==> src/rtl/seg7_pkg.sv <==
// Shared 7-segment definitions: segment encodings (abcdefg, active-high),
// the invalid-digit code and the receive scanner's FSM state type.
package seg7_pkg;

  localparam logic [6:0] SEG_0 = 7'b1111110;
  localparam logic [6:0] SEG_1 = 7'b0110000;
  localparam logic [6:0] SEG_2 = 7'b1101101;
  localparam logic [6:0] SEG_3 = 7'b1111001;
  localparam logic [6:0] SEG_4 = 7'b0110011;
  localparam logic [6:0] SEG_5 = 7'b1011011;
  localparam logic [6:0] SEG_6 = 7'b1011111;
  localparam logic [6:0] SEG_7 = 7'b1110000;
  localparam logic [6:0] SEG_8 = 7'b1111111;
  localparam logic [6:0] SEG_9 = 7'b1111011;

  localparam logic [3:0] BCD_INVALID = 4'hF;

  typedef enum logic {
    WAIT_STABLE = 1'b0,
    HOLD        = 1'b1
  } scan_state_t;

endpackage

==> src/rtl/seg7_scan_to_bcd_if.sv <==
// Bus between a multiplexed segment source and the scan-to-BCD receiver.
// There is no ready: frame_valid is a one-cycle pulse and the consumer must
// take bcd_out/digit_err in that cycle; they then hold until the next frame.
interface seg7_scan_to_bcd_if #(
  parameter int NUM_DIGITS = 4
);
  import seg7_pkg::*;

  logic [6:0]              seg_in;
  logic [NUM_DIGITS-1:0]   dig_sel;
  logic [4*NUM_DIGITS-1:0] bcd_out;
  logic                    frame_valid;
  logic [NUM_DIGITS-1:0]   digit_err;
  scan_state_t             dbg_state;

  modport master (
    output seg_in, dig_sel,
    input  bcd_out, frame_valid, digit_err, dbg_state
  );

  modport slave (
    input  seg_in, dig_sel,
    output bcd_out, frame_valid, digit_err, dbg_state
  );

endinterface

==> src/rtl/seg7_pattern_decode.sv <==
// Combinational inverse of the BCD-to-7-segment encoder; anything that is
// not one of the ten digit glyphs decodes to BCD_INVALID with o_err set.
module seg7_pattern_decode
  import seg7_pkg::*;
(
  input  logic [6:0] i_pattern,
  output logic [3:0] o_nibble,
  output logic       o_err
);

  always_comb begin
    o_nibble = BCD_INVALID;
    o_err    = 1'b1;
    case (i_pattern)
      SEG_0: begin o_nibble = 4'd0; o_err = 1'b0; end
      SEG_1: begin o_nibble = 4'd1; o_err = 1'b0; end
      SEG_2: begin o_nibble = 4'd2; o_err = 1'b0; end
      SEG_3: begin o_nibble = 4'd3; o_err = 1'b0; end
      SEG_4: begin o_nibble = 4'd4; o_err = 1'b0; end
      SEG_5: begin o_nibble = 4'd5; o_err = 1'b0; end
      SEG_6: begin o_nibble = 4'd6; o_err = 1'b0; end
      SEG_7: begin o_nibble = 4'd7; o_err = 1'b0; end
      SEG_8: begin o_nibble = 4'd8; o_err = 1'b0; end
      SEG_9: begin o_nibble = 4'd9; o_err = 1'b0; end
      default: begin o_nibble = BCD_INVALID; o_err = 1'b1; end
    endcase
  end

endmodule

==> src/rtl/seg7_scan_to_bcd.sv <==
// Recovers BCD digits from a multiplexed 7-segment bus: debounce each strobed
// digit, decode it into a shadow slot, publish a full frame with a pulse.
module seg7_scan_to_bcd
  import seg7_pkg::*;
#(
  parameter int NUM_DIGITS    = 4,
  parameter int STABLE_CYCLES = 3
) (
  input  logic               clk,
  input  logic               rst,
  seg7_scan_to_bcd_if.slave  bus
);

  localparam logic [3:0] STABLE = 4'(STABLE_CYCLES);

  logic [6:0]              r_seg_q;
  logic [NUM_DIGITS-1:0]   r_sel_q;
  logic [3:0]              r_cnt;
  scan_state_t             r_state;
  scan_state_t             w_next_state;
  logic [4*NUM_DIGITS-1:0] r_shadow;
  logic [NUM_DIGITS-1:0]   r_shadow_err;
  logic [NUM_DIGITS-1:0]   r_captured;
  logic [4*NUM_DIGITS-1:0] r_bcd;
  logic [NUM_DIGITS-1:0]   r_err;
  logic                    r_fv;

  logic                    w_new_onehot;
  logic                    w_change;
  logic                    w_capture;
  logic [NUM_DIGITS-1:0]   w_cap_mask;
  logic                    w_frame_done;
  logic [3:0]              w_nibble;
  logic                    w_err;

  // "New sample" is what the input registers load on this edge.
  assign w_new_onehot = (bus.dig_sel != '0) &&
                        ((bus.dig_sel & (bus.dig_sel - NUM_DIGITS'(1))) == '0);
  assign w_change     = {bus.dig_sel, bus.seg_in} != {r_sel_q, r_seg_q};
  assign w_frame_done = (r_captured == '1);
  assign w_cap_mask   = w_capture ? r_sel_q : '0;

  seg7_pattern_decode u_decode (
    .i_pattern (r_seg_q),
    .o_nibble  (w_nibble),
    .o_err     (w_err)
  );

  always_ff @(posedge clk or posedge rst) begin
    if (rst) begin
      r_seg_q <= '0;
      r_sel_q <= '0;
      r_cnt   <= '0;
    end else begin
      r_seg_q <= bus.seg_in;
      r_sel_q <= bus.dig_sel;
      if (!w_new_onehot)
        r_cnt <= '0;
      else if (w_change)
        r_cnt <= 4'd1;
      else if (r_cnt != STABLE)
        r_cnt <= r_cnt + 4'd1;
    end
  end

  always_ff @(posedge clk or posedge rst) begin
    if (rst) r_state <= WAIT_STABLE;
    else     r_state <= w_next_state;
  end

  // The value must still be on the bus at the capture edge, so a strobe of
  // only STABLE_CYCLES clocks is rejected and the minimum width is one more.
  always_comb begin
    w_next_state = r_state;
    w_capture    = 1'b0;
    case (r_state)
      WAIT_STABLE: begin
        if (r_cnt == STABLE && !w_change) begin
          w_capture    = 1'b1;
          w_next_state = HOLD;
        end
      end
      HOLD: begin
        if (w_change) w_next_state = WAIT_STABLE;
      end
      default: w_next_state = WAIT_STABLE;
    endcase
  end

  always_ff @(posedge clk or posedge rst) begin
    if (rst) begin
      r_shadow     <= '0;
      r_shadow_err <= '0;
    end else begin
      for (int i = 0; i < NUM_DIGITS; i++) begin
        if (w_cap_mask[i]) begin
          r_shadow[4*i +: 4] <= w_nibble;
          r_shadow_err[i]    <= w_err;
        end
      end
    end
  end

  // A capture on the publishing edge starts the next frame's mask.
  always_ff @(posedge clk or posedge rst) begin
    if (rst) begin
      r_captured <= '0;
      r_bcd      <= '0;
      r_err      <= '0;
      r_fv       <= 1'b0;
    end else begin
      r_fv <= w_frame_done;
      if (w_frame_done) begin
        r_bcd      <= r_shadow;
        r_err      <= r_shadow_err;
        r_captured <= w_cap_mask;
      end else begin
        r_captured <= r_captured | w_cap_mask;
      end
    end
  end

  assign bus.bcd_out     = r_bcd;
  assign bus.digit_err   = r_err;
  assign bus.frame_valid = r_fv;
  assign bus.dbg_state   = r_state;

endmodule

==> src/flat_wrapper.sv <==
// flat-port wrapper written by rule: the top's interface ports become plain ports
module seg7_scan_to_bcd_flat import seg7_pkg::*;
#(
  parameter int NUM_DIGITS    = 4,
  parameter int STABLE_CYCLES = 3
)
  (clk, rst, bus_seg_in, bus_dig_sel, bus_bcd_out, bus_frame_valid, bus_digit_err, bus_dbg_state);
  seg7_scan_to_bcd_if #(.NUM_DIGITS(NUM_DIGITS)) bus_i ();
  input  logic clk;
  input  logic rst;
  input wire logic [$bits(bus_i.seg_in)-1:0] bus_seg_in;
  input wire logic [$bits(bus_i.dig_sel)-1:0] bus_dig_sel;
  output wire logic [$bits(bus_i.bcd_out)-1:0] bus_bcd_out;
  output wire logic [$bits(bus_i.frame_valid)-1:0] bus_frame_valid;
  output wire logic [$bits(bus_i.digit_err)-1:0] bus_digit_err;
  output wire logic [$bits(bus_i.dbg_state)-1:0] bus_dbg_state;
  assign bus_i.seg_in = bus_seg_in;
  assign bus_i.dig_sel = bus_dig_sel;
  assign bus_bcd_out = bus_i.bcd_out;
  assign bus_frame_valid = bus_i.frame_valid;
  assign bus_digit_err = bus_i.digit_err;
  assign bus_dbg_state = bus_i.dbg_state;
  seg7_scan_to_bcd #(.NUM_DIGITS(NUM_DIGITS), .STABLE_CYCLES(STABLE_CYCLES)) u_core (.clk(clk), .rst(rst), .bus(bus_i));
endmodule
==> config.mk <==
export PLATFORM = ihp-sg13g2
export DESIGN_NAME = seg7_scan_to_bcd_flat
export DESIGN_NICKNAME = d
export VERILOG_FILES = /design/src/rtl/seg7_pkg.sv /design/src/rtl/seg7_scan_to_bcd_if.sv /design/src/rtl/seg7_pattern_decode.sv /design/src/rtl/seg7_scan_to_bcd.sv /design/src/flat_wrapper.sv
export SDC_FILE = /design/constraint.sdc
export NUM_CORES = 1
export LEC_CHECK = 0
export BUFFER_PORTS_ARGS = -buffer_cell sg13g2_buf_2
export CAP_MARGIN = 10
export CORE_MARGIN = 20
export CORE_UTILIZATION = 60
export DETAILED_ROUTE_END_ITERATION = 8
export GPL_ROUTABILITY_DRIVEN = 0
export PLACE_DENSITY = 0.95
export SLEW_MARGIN = 25
export SYNTH_ARGS = -nofsm -noshare
export SYNTH_HDL_FRONTEND = slang
export SYNTH_SLANG_ARGS = --single-unit
export TNS_END_PERCENT = 50
==> constraint.sdc <==
create_clock -name clk -period 2.99 [get_ports clk]
set_input_delay 0.598 -clock clk [delete_from_list [all_inputs] [get_ports clk]]
set_output_delay 0.598 -clock clk [all_outputs]
set_load 0.005 [all_outputs]
# Word level (Yosys, flattened, before mapping)
# Cells that the tools add are included.
# word_totals
ff_bits	61
latch_bits	0
ramBits	0
mem_bits_ro	0
inputBits	13
output_inout_bits	22
wordCells	53
n_memories	0
# op_classes
add_sub_neg	2
multipliers	0
div_mod_pow	0
order_cmp	0
n_eq_ne	15
shift	0
muxes	11
n_bitwise	3
reduce_logical	6
# op_table
op	count
$eq A7 B7 Y1 const B	8
$pmux W4 S10	1
$mux W4	5
$eq A7 B6 Y1 const B	2
$ne A11 B11 Y1	1
$reduce_or A10 Y1	1
$add A4 B1 Y4 const B	1
$and A4 B4 Y4	1
$eq A4 B2 Y1 const B	1
$eq A4 B4 Y1 const B	1
$logic_not A4 Y1	1
$mux W1	4
$ne A4 B2 Y1 const B	1
$or A4 B4 Y4	1
$reduce_bool A4 Y1	1
$sub A4 B1 Y4 const B	1
$ne A3 B3 Y1 const B	1
$logic_and A1 B1 Y1	2
$pmux W1 S2	1
$logic_not A1 Y1	1
$not A1 Y1	1

# Logic depth before layout (Yosys ltp)
# Gate-level depths: netlist (run 1).
# logic_depth
depth_word	8
mapped_depth	6
depth_no_buf	5

# By module
# A second synthesis (run 1) with hierarchy kept.
# unflattened
hier_cells	199
hier_area_um2	4795.4
# by_module_without_submodules
mod	n_inst	cells_each	area_per_inst_um2	seq_area_each_um2
seg7_scan_to_bcd	1	163	4419.9	2988.3
seg7_pattern_decode	1	36	375.5	0.0

# Worst setup path before layout (run 1)
# No wires, ideal clock.
# synth_path
path_type	input -> register
from	input bus_seg_in[6]
to	register u_core.r_shadow[12]
setup_time_ns	0.118
arrival_ns	1.526
required_ns	2.872
slack_ns	1.346
path_stages	6
path_buffers	1
path_cell_list	xor2_1 > nor4_2 > and3_1 > buf_8 > nand3_1 > mux2_1
# synth_via
elab_chain_cells	6
# synth_lines
element	line_no	rtl
from (decl)	flat_wrapper.sv:11	input wire logic [$bits(bus_i.seg_in)-1:0] bus_seg_in;
$ne A11 B11 Y1	seg7_scan_to_bcd.sv:39	assign w_change = {bus.dig_sel, bus.seg_in} != {r_sel_q, r_seg_q};
$logic_not A1 Y1	seg7_scan_to_bcd.sv:78	if (r_cnt == STABLE && !w_change) begin
$logic_and A1 B1 Y1	seg7_scan_to_bcd.sv:78	
$mux W1	seg7_scan_to_bcd.sv:78	
$mux W1	seg7_scan_to_bcd.sv:76	case (r_state)
$mux W4	seg7_scan_to_bcd.sv:41	assign w_cap_mask = w_capture ? r_sel_q : '0;
to (signal, indexed assignment)	seg7_scan_to_bcd.sv:97	r_shadow[4*i +: 4] <= w_nibble;
to (decl)	seg7_scan_to_bcd.sv:21	logic [4*NUM_DIGITS-1:0] r_shadow;
# No other way between the ends.
# A chain may end at the register's enable or synchronous reset.

# Worst setup path in the final report (run 1)
# layout_path
from	input bus_dig_sel[3]
to	register u_core.r_shadow_err[3]
# layout_via
elab_chain_cells	6
# layout_lines
element	line_no	rtl
from (decl)	flat_wrapper.sv:12	input wire logic [$bits(bus_i.dig_sel)-1:0] bus_dig_sel;
$ne A11 B11 Y1	seg7_scan_to_bcd.sv:39	
$logic_not A1 Y1	seg7_scan_to_bcd.sv:78	
$logic_and A1 B1 Y1	seg7_scan_to_bcd.sv:78	
$mux W1	seg7_scan_to_bcd.sv:78	
$mux W1	seg7_scan_to_bcd.sv:76	
$mux W4	seg7_scan_to_bcd.sv:41	
to (signal, indexed assignment)	seg7_scan_to_bcd.sv:98	r_shadow_err[i] <= w_err;
to (decl)	seg7_scan_to_bcd.sv:22	logic [NUM_DIGITS-1:0] r_shadow_err;
# No other way between the ends.

==> results of run 1 <==
state kept, by name, indices dropped and copies added, names as in the netlist, 4 cells and up:
name                  count
u_core.bus.digit_err      4
u_core.r_sel_q            4
u_core.r_shadow          16
u_core.r_captured         4
u_core.bus.bcd_out       16
u_core.r_seg_q            7
u_core.r_shadow_err       4
u_core.r_cnt              4
critical path, delay by kind of cell:
family / cells / cell delay, ps
and+or+nand+nor: 3 / 760
muxes: 1 / 200
xor gates and xnor gates: 1 / 110
buffers and inverters: 1 / 80
kinds of logic after synthesis:
| logic type | count (synthesis) | share of synthesized area |
|---|---|---|
| and+or+nand+nor | 66 | 0.1334 |
| AOI/OAI and AO/OA | 18 | 0.03469 |
| xor gates and xnor gates | 14 | 0.04270 |
| muxes | 35 | 0.1334 |
| DFF | 61 | 0.6279 |
| buffers and inverters | 19 | 0.02783 |
power groups by stage:
| stage | logic, mW | clock network [mW] | registers (mW) |
|---|---|---|---|
| 2_1_floorplan | 0.0302 | 0 | 1.12 |
| 3_3_place_gp | 0.0444 | 0 | 1.12 |
| 3_5_place_dp | 0.0462 | 0 | 1.12 |
| 4_1_cts | 0.0465 | 0.633 | 1.11 |
| 5_1_grt | 0.0511 | 0.668 | 1.11 |
| 6_report | 0.0464 | 0.619 | 1.11 |
layer usage:
| layer | global-route usage | up-vias | share of wire |
|---|---|---|---|
| Metal5 | 0 | - | 0 |
| Metal4 | 0.001146 | 0 | 0.037 |
| Metal1 | - | 916 | - |
| Metal2 | 0.1705 | 798 | 0.53 |
| Metal3 | 0.1007 | 46 | 0.43 |
cells in the mapped netlist (all sizes together):
cell / count / area share
dfrbpq: 61 / 0.63
o21ai: 16 / 0.030
nor2: 10 / 0.015
xnor2: 1 / 0.0030
a21oi: 1 / 0.0019
mux2: 35 / 0.13
and3: 2 / 0.0053
nand3: 10 / 0.019
nand2: 11 / 0.017
buf: 5 / 0.012
nor3: 5 / 0.013
inv: 14 / 0.016
and2: 3 / 0.0057
nor4: 6 / 0.018
nand2b: 2 / 0.0038
nor2b: 3 / 0.0057
or2: 3 / 0.0057
xor2: 13 / 0.040
a22oi: 1 / 0.0023
nand4: 11 / 0.025
final timing paths:
| path | start | endpoint | cells past startpoint |
|---|---|---|---|
| worst min-delay path | u_core.r_shadow[6] | u_core.r_shadow[6] | 2 |
| min in group asynchronous | rst | u_core.r_seg_q[0] | 2 |
| worst max-delay path | bus_dig_sel[3] | u_core.r_shadow_err[3] | 6 |
| worst min register to register | u_core.r_shadow[6] | u_core.r_shadow[6] | 2 |
| worst max register to register | u_core.r_seg_q[6] | u_core.r_shadow_err[3] | 5 |
| max in group asynchronous | rst | u_core.r_sel_q[0] | 4 |
area by class of cell:
cell class,count,share of cell area
Clock buffer,17,0.07126
Clock inverter,3,0.002969
Inverter,14,0.01386
Multi-Input combinational cell,133,0.2979
Sequential cell,61,0.5434
Timing Repair Buffer,45,0.07060
==> qor.csv, run 1 <==
metric,value,unit
status,"finished, violations left",
failing checks,max-fanout violations,
Core Area,7385,sq um
later-pin clock latency in the skew report,330,ps
Mapped Avg Cell Area,22.34,sq um
die height,129.1,um
footprint of the multi-input gates,1638,sq um
share of layout cells above drive strength 1,0.2015,
Synth Net Count,226,
Hold/Removal Path Class,reg -> reg,
DRT antenna net count,0,
nets,285,
WHS,291.4,ps
crit share post-route,0.5222,
# clock sinks,61,
number of remaining DRC errors,0,
DRT Pass-1 Iters,4,
I/O Pins,35,
post-DP HPWL,5470,um
peak supply drop,3.427,mV
Synth-to-Final Area Change,15.55,%
"most common cell after layout, fill and taps aside",dfrbpq_1,
n_diodes,0,
site row count,22,
CTS buffer count,17,
crit path max-delay cell type,nand3_1,
combinational group share of total power,0.026,
IO Port Bufs,34,
Worst Setup Path Type,in -> reg,
Final Hold Viols,0,
fin crit period,1561,ps
DRT Metal2 WL,3842,um
vias per cell,6.447,
RSZ-0062 raised after global routing,false,
"Design Area, Final",5499,sq um
crit path cell chain,buf_2 > xor2_1 > nor4_2 > and3_1 > nand3_1 > mux2_1,
routed wire length,7256,um
H-tree levels,4,
first-pass GRT wire length,11680,um
Tot Pwr,1.780,mW
postcts setup bufs,0,
die width,129.1,um
WL Metal4,267,um
Sw Ratio,0.1401,
fmax,640.5,MHz
post-synthesis cell type count,24,
register-to-register setup slack,1520,ps
synth warn,1,
clock-pin slew on the worst setup and hold paths,30,ps
Synth Register Bits,61,
Sw Pwr,249.4,uW
internal power,1.530,mW
Post-Route Utilization,0.7447,
Setup crit start kind,input port,
"slowest stage delay, CP",280,ps
initial antenna violation count,0,
via count,1760,
worst path arrival time,1770,ps
Die Footprint,16660,sq um
Layout Cells excl Fill,273,
root buffer selected by CTS,buf_4,
global route overflow,0,
final worst clock skew,4.764,ps
clk buf depth,2,
Well Taps,0,
WL Metal3,3146,um
cts hold-fix bufs,0,
Slew HR,0.7570,
final setup vio count,0,
Cell Count Post-Placement,253,
post-route setup TNS,0,ps
total leakage power,158.1,nW
Crit Path Max Fanout,7,
DP Area,5091,sq um
vias in the first global route,1793,
Pwr per Cell Area,323.6,nW/um^2
Final WS setup,1429,ps
Tightest Pin Transition,609.4,ps
GRT Resource Usage Total,0.06597,
CTS tree,built,
Avg WL per Cell,26.58,um
First DRT Iteration DRCs,82,
Place WS,1089,ps
Flop pwr share,0.626,
max-fanout violation count,1,
initial core utilization,0.6445,
post-CTS sizing,0,
largest net degree at the start of global routing,17,
Syn Inst Count,213,
Clock power frac,0.348,
Netlist Area Pre-Place,4759,sq um
most frequent cells in the layout,"61 x dfrbpq_1, 35 x mux2_1, 34 x buf_2",
MaxCap Viol Count,0,
FILL cells,299,
Crit. End Element,register,
worst endpoint required time,3190,ps
final slew viol count,0,
sequential area share after synthesis,0.6279,
FF/Latch Area,2988,sq um
No activity file was read; power rests on OpenSTA's default activity.
==> run 2, diff against run 1 <==
Settings changed: ABC_AREA from default to 1, CORE_UTILIZATION 60 to 57, PLACE_DENSITY 0.95 to 0.91.
Clock period 2.99 ns to 1.55 ns, I/O delays scaled along.
==> run 2 against run 1 <==
The run still ends with max-fanout violations unresolved; area after synthesis up 4.1%; die area increased by 6.6%; synthesized cell count increased by 27%; largest cell class unchanged; largest power group unchanged.
==> qor.csv, run 2 <==
metric,value,unit
status,"finished, violations left",
Crit. End Element,register,
final setup vio count,0,
Final Hold Viols,0,
Post-synth top flop,dfrbpq_1,
Die Footprint,17750,sq um
CTS tree,built,
Syn Inst Count,271,
Synth area leader,dfrbpq_1,
final slew viol count,0,
routed wire length,8330,um
GRT Resource Usage Total,0.07014,
crit path cell chain,nand2_2 > inv_2 > nand3b_1 > nor2_2 > nand3_1 > nor2b_1 > nand2_1 > nand2_1,
Worst Setup Path Type,reg -> reg,
max-fanout violation count,1,
peak supply drop,4.931,mV
vias per cell,5.870,
hold path cells,1,
Final WS setup,166.2,ps
most frequent cells in the layout,"71 x nand2_1, 61 x dfrbpq_1, 38 x buf_2",
DRT Metal2 WL,4634,um
Tot Pwr,3.457,mW
fmax,722.6,MHz
crit path max-delay cell type,nand3_1,
Crit Path Max Fanout,6,
Synth-to-Final Area Change,17.51,%
Crit path top cell by count,nand2_1,
WL Metal4,308,um
nets,358,
global route overflow,0,
CTS buffer count,17,
"most common cell after layout, fill and taps aside",nand2_1,
post-synthesis cell type count,24,
Simple-Gate Fraction of Synth Area,0.2407,
Netlist Area Pre-Place,4953,sq um
Hold/Removal Path Class,in -> reg,
WP buf/inv,1,
crit share post-route,0.8928,
area share of the largest cell type after synthesis,0.6033,
I/O Pins,35,
Slew HR,0.9121,
first-pass GRT wire length,13520,um
via count,2031,
later-pin clock latency in the skew report,330,ps
Pwr per Cell Area,593.8,nW/um^2
post-DP HPWL,6329,um
worst path arrival time,1600,ps
root buffer selected by CTS,buf_4,
multiplexer share of the synthesized area,0.07326,
First DRT Iteration DRCs,116,
share of layout cells above drive strength 1,0.1821,
Tightest Pin Transition,220.4,ps
largest family of logic cells by synthesized area,simple AND/OR/NAND/NOR gates,
post-CTS sizing,0,
initial antenna violation count,0,
WHS,73.00,ps
vias in the first global route,2109,
Synth Net Count,284,
WL Metal3,3386,um
cts hold-fix bufs,0,
postcts setup bufs,0,
MaxCap Viol Count,0,
"top cells by area, synth","dfrbpq_1 60%, nand2_1 10%, mux2_1 7.3%, nand3_1 4.2%, nor2_1 3.4%",
Place WS,119.8,ps
IO Port Bufs,34,
Synth Register Bits,61,
Mapped Avg Cell Area,18.28,sq um
die height,133.2,um
H-tree levels,4,
number of remaining DRC errors,0,
most frequent cell after synthesis,nand2_1,
initial core utilization,0.6150,
DRT antenna net count,0,
die width,133.2,um
Post-Route Utilization,0.7227,
Well Taps,0,
Setup crit start kind,register,
clk buf depth,2,
number of stages on the worst setup path,8,
xor/xnor cell area share of the yosys netlist,0.03810,
"slowest stage delay, CP",250,ps
largest net degree at the start of global routing,17,
site row count,23,
clock-pin slew on the worst setup and hold paths,30,ps
FF-to-FF path depth,8,
synth warn,1,
post-route setup TNS,0,ps
RSZ-0062 raised after global routing,false,
DRT Pass-1 Iters,4,
most instantiated cells after synthesis,"71 x nand2_1, 61 x dfrbpq_1, 23 x nand3_1, 23 x nor2_1",
sequential area share after synthesis,0.6033,
total leakage power,179.1,nW
Core Area,8054,sq um
Avg WL per Cell,24.08,um
Crit path max-delay family,simple AND/OR/NAND/NOR gates,
final worst clock skew,4.617,ps
post-synthesis compound-gate area fraction,0.01465,
worst endpoint required time,1760,ps
n_diodes,0,
# clock sinks,61,
fin crit period,1384,ps
failing checks,max-fanout violations,
run 2: changes by cell type in the layout (fill, tap and decap cells not counted), sizes merged, moves of 4 or more:
cell   previous run  this run
xor2             13         2
mux2             35        20
buf              62        75
o21ai            16         5
xnor2             1        11
inv              17        24
nor4              6         1
nor2b             3         7
nand2            11        72
nand3            10        23
nor2             10        25
nand4            11         4
run 2: power breakdown:
group | switching [mW] | total [mW] | internal (mW)
Clock | 0.433 | 1.21 | 0.782
Sequential | 0.0159 | 2.15 | 2.14
Combinational | 0.0533 | 0.0908 | 0.0374
run 2: logic make-up (layout without fill, tap and decap cells):
logic type / count (synthesis) / in the layout
compound gates: 8 / 8
xor+xnor: 13 / 13
buf+inv: 24 / 99
flops: 61 / 61
mux: 20 / 20
simple gates: 145 / 145
run 2: cell type report:
| class | instances | area, sq um |
|---|---|---|
| inverters | 21 | 117.9 |
| clock buffers | 17 | 391.9 |
| repair buffers | 58 | 489.9 |
| fillers | 344 | 2234 |
| multi-input cells | 186 | 1816 |
| flip-flops and latches | 61 | 2988 |
| clock inverters | 3 | 16.33 |
run 2: path summary, 6_finish.rpt:
check / to / slack, ps / startpoint
min in group asynchronous: u_core.r_shadow[2] / 250 / rst
worst max register to register: u_core.r_shadow[12] / 170 / u_core.r_cnt[0]
worst min register to register: u_core.r_shadow[1] / 290 / u_core.r_shadow[1]
max in group asynchronous: u_core.bus.bcd_out[11] / 830 / rst
worst max-delay path: u_core.r_shadow[12] / 170 / u_core.r_cnt[0]
worst min-delay path: u_core.r_seg_q[0] / 70 / bus_seg_in[0]
run 2: through the flow:
step | std cells | area (sq um)
2_1_floorplan | 271 | 4955
3_3_place_gp | 326 | 5412
3_5_place_dp | 326 | 5412
4_1_cts | 346 | 5821
5_1_grt | 346 | 5821
6_report | 346 | 5821
run 2: layer usage:
layer / part of all wire / GRT usage / up-vias
Metal5: 0 / 0 / -
Metal4: 0.037 / 0.004800 / 0
Metal1: - / - / 1084
Metal2: 0.56 / 0.1835 / 887
Metal3: 0.41 / 0.1031 / 60
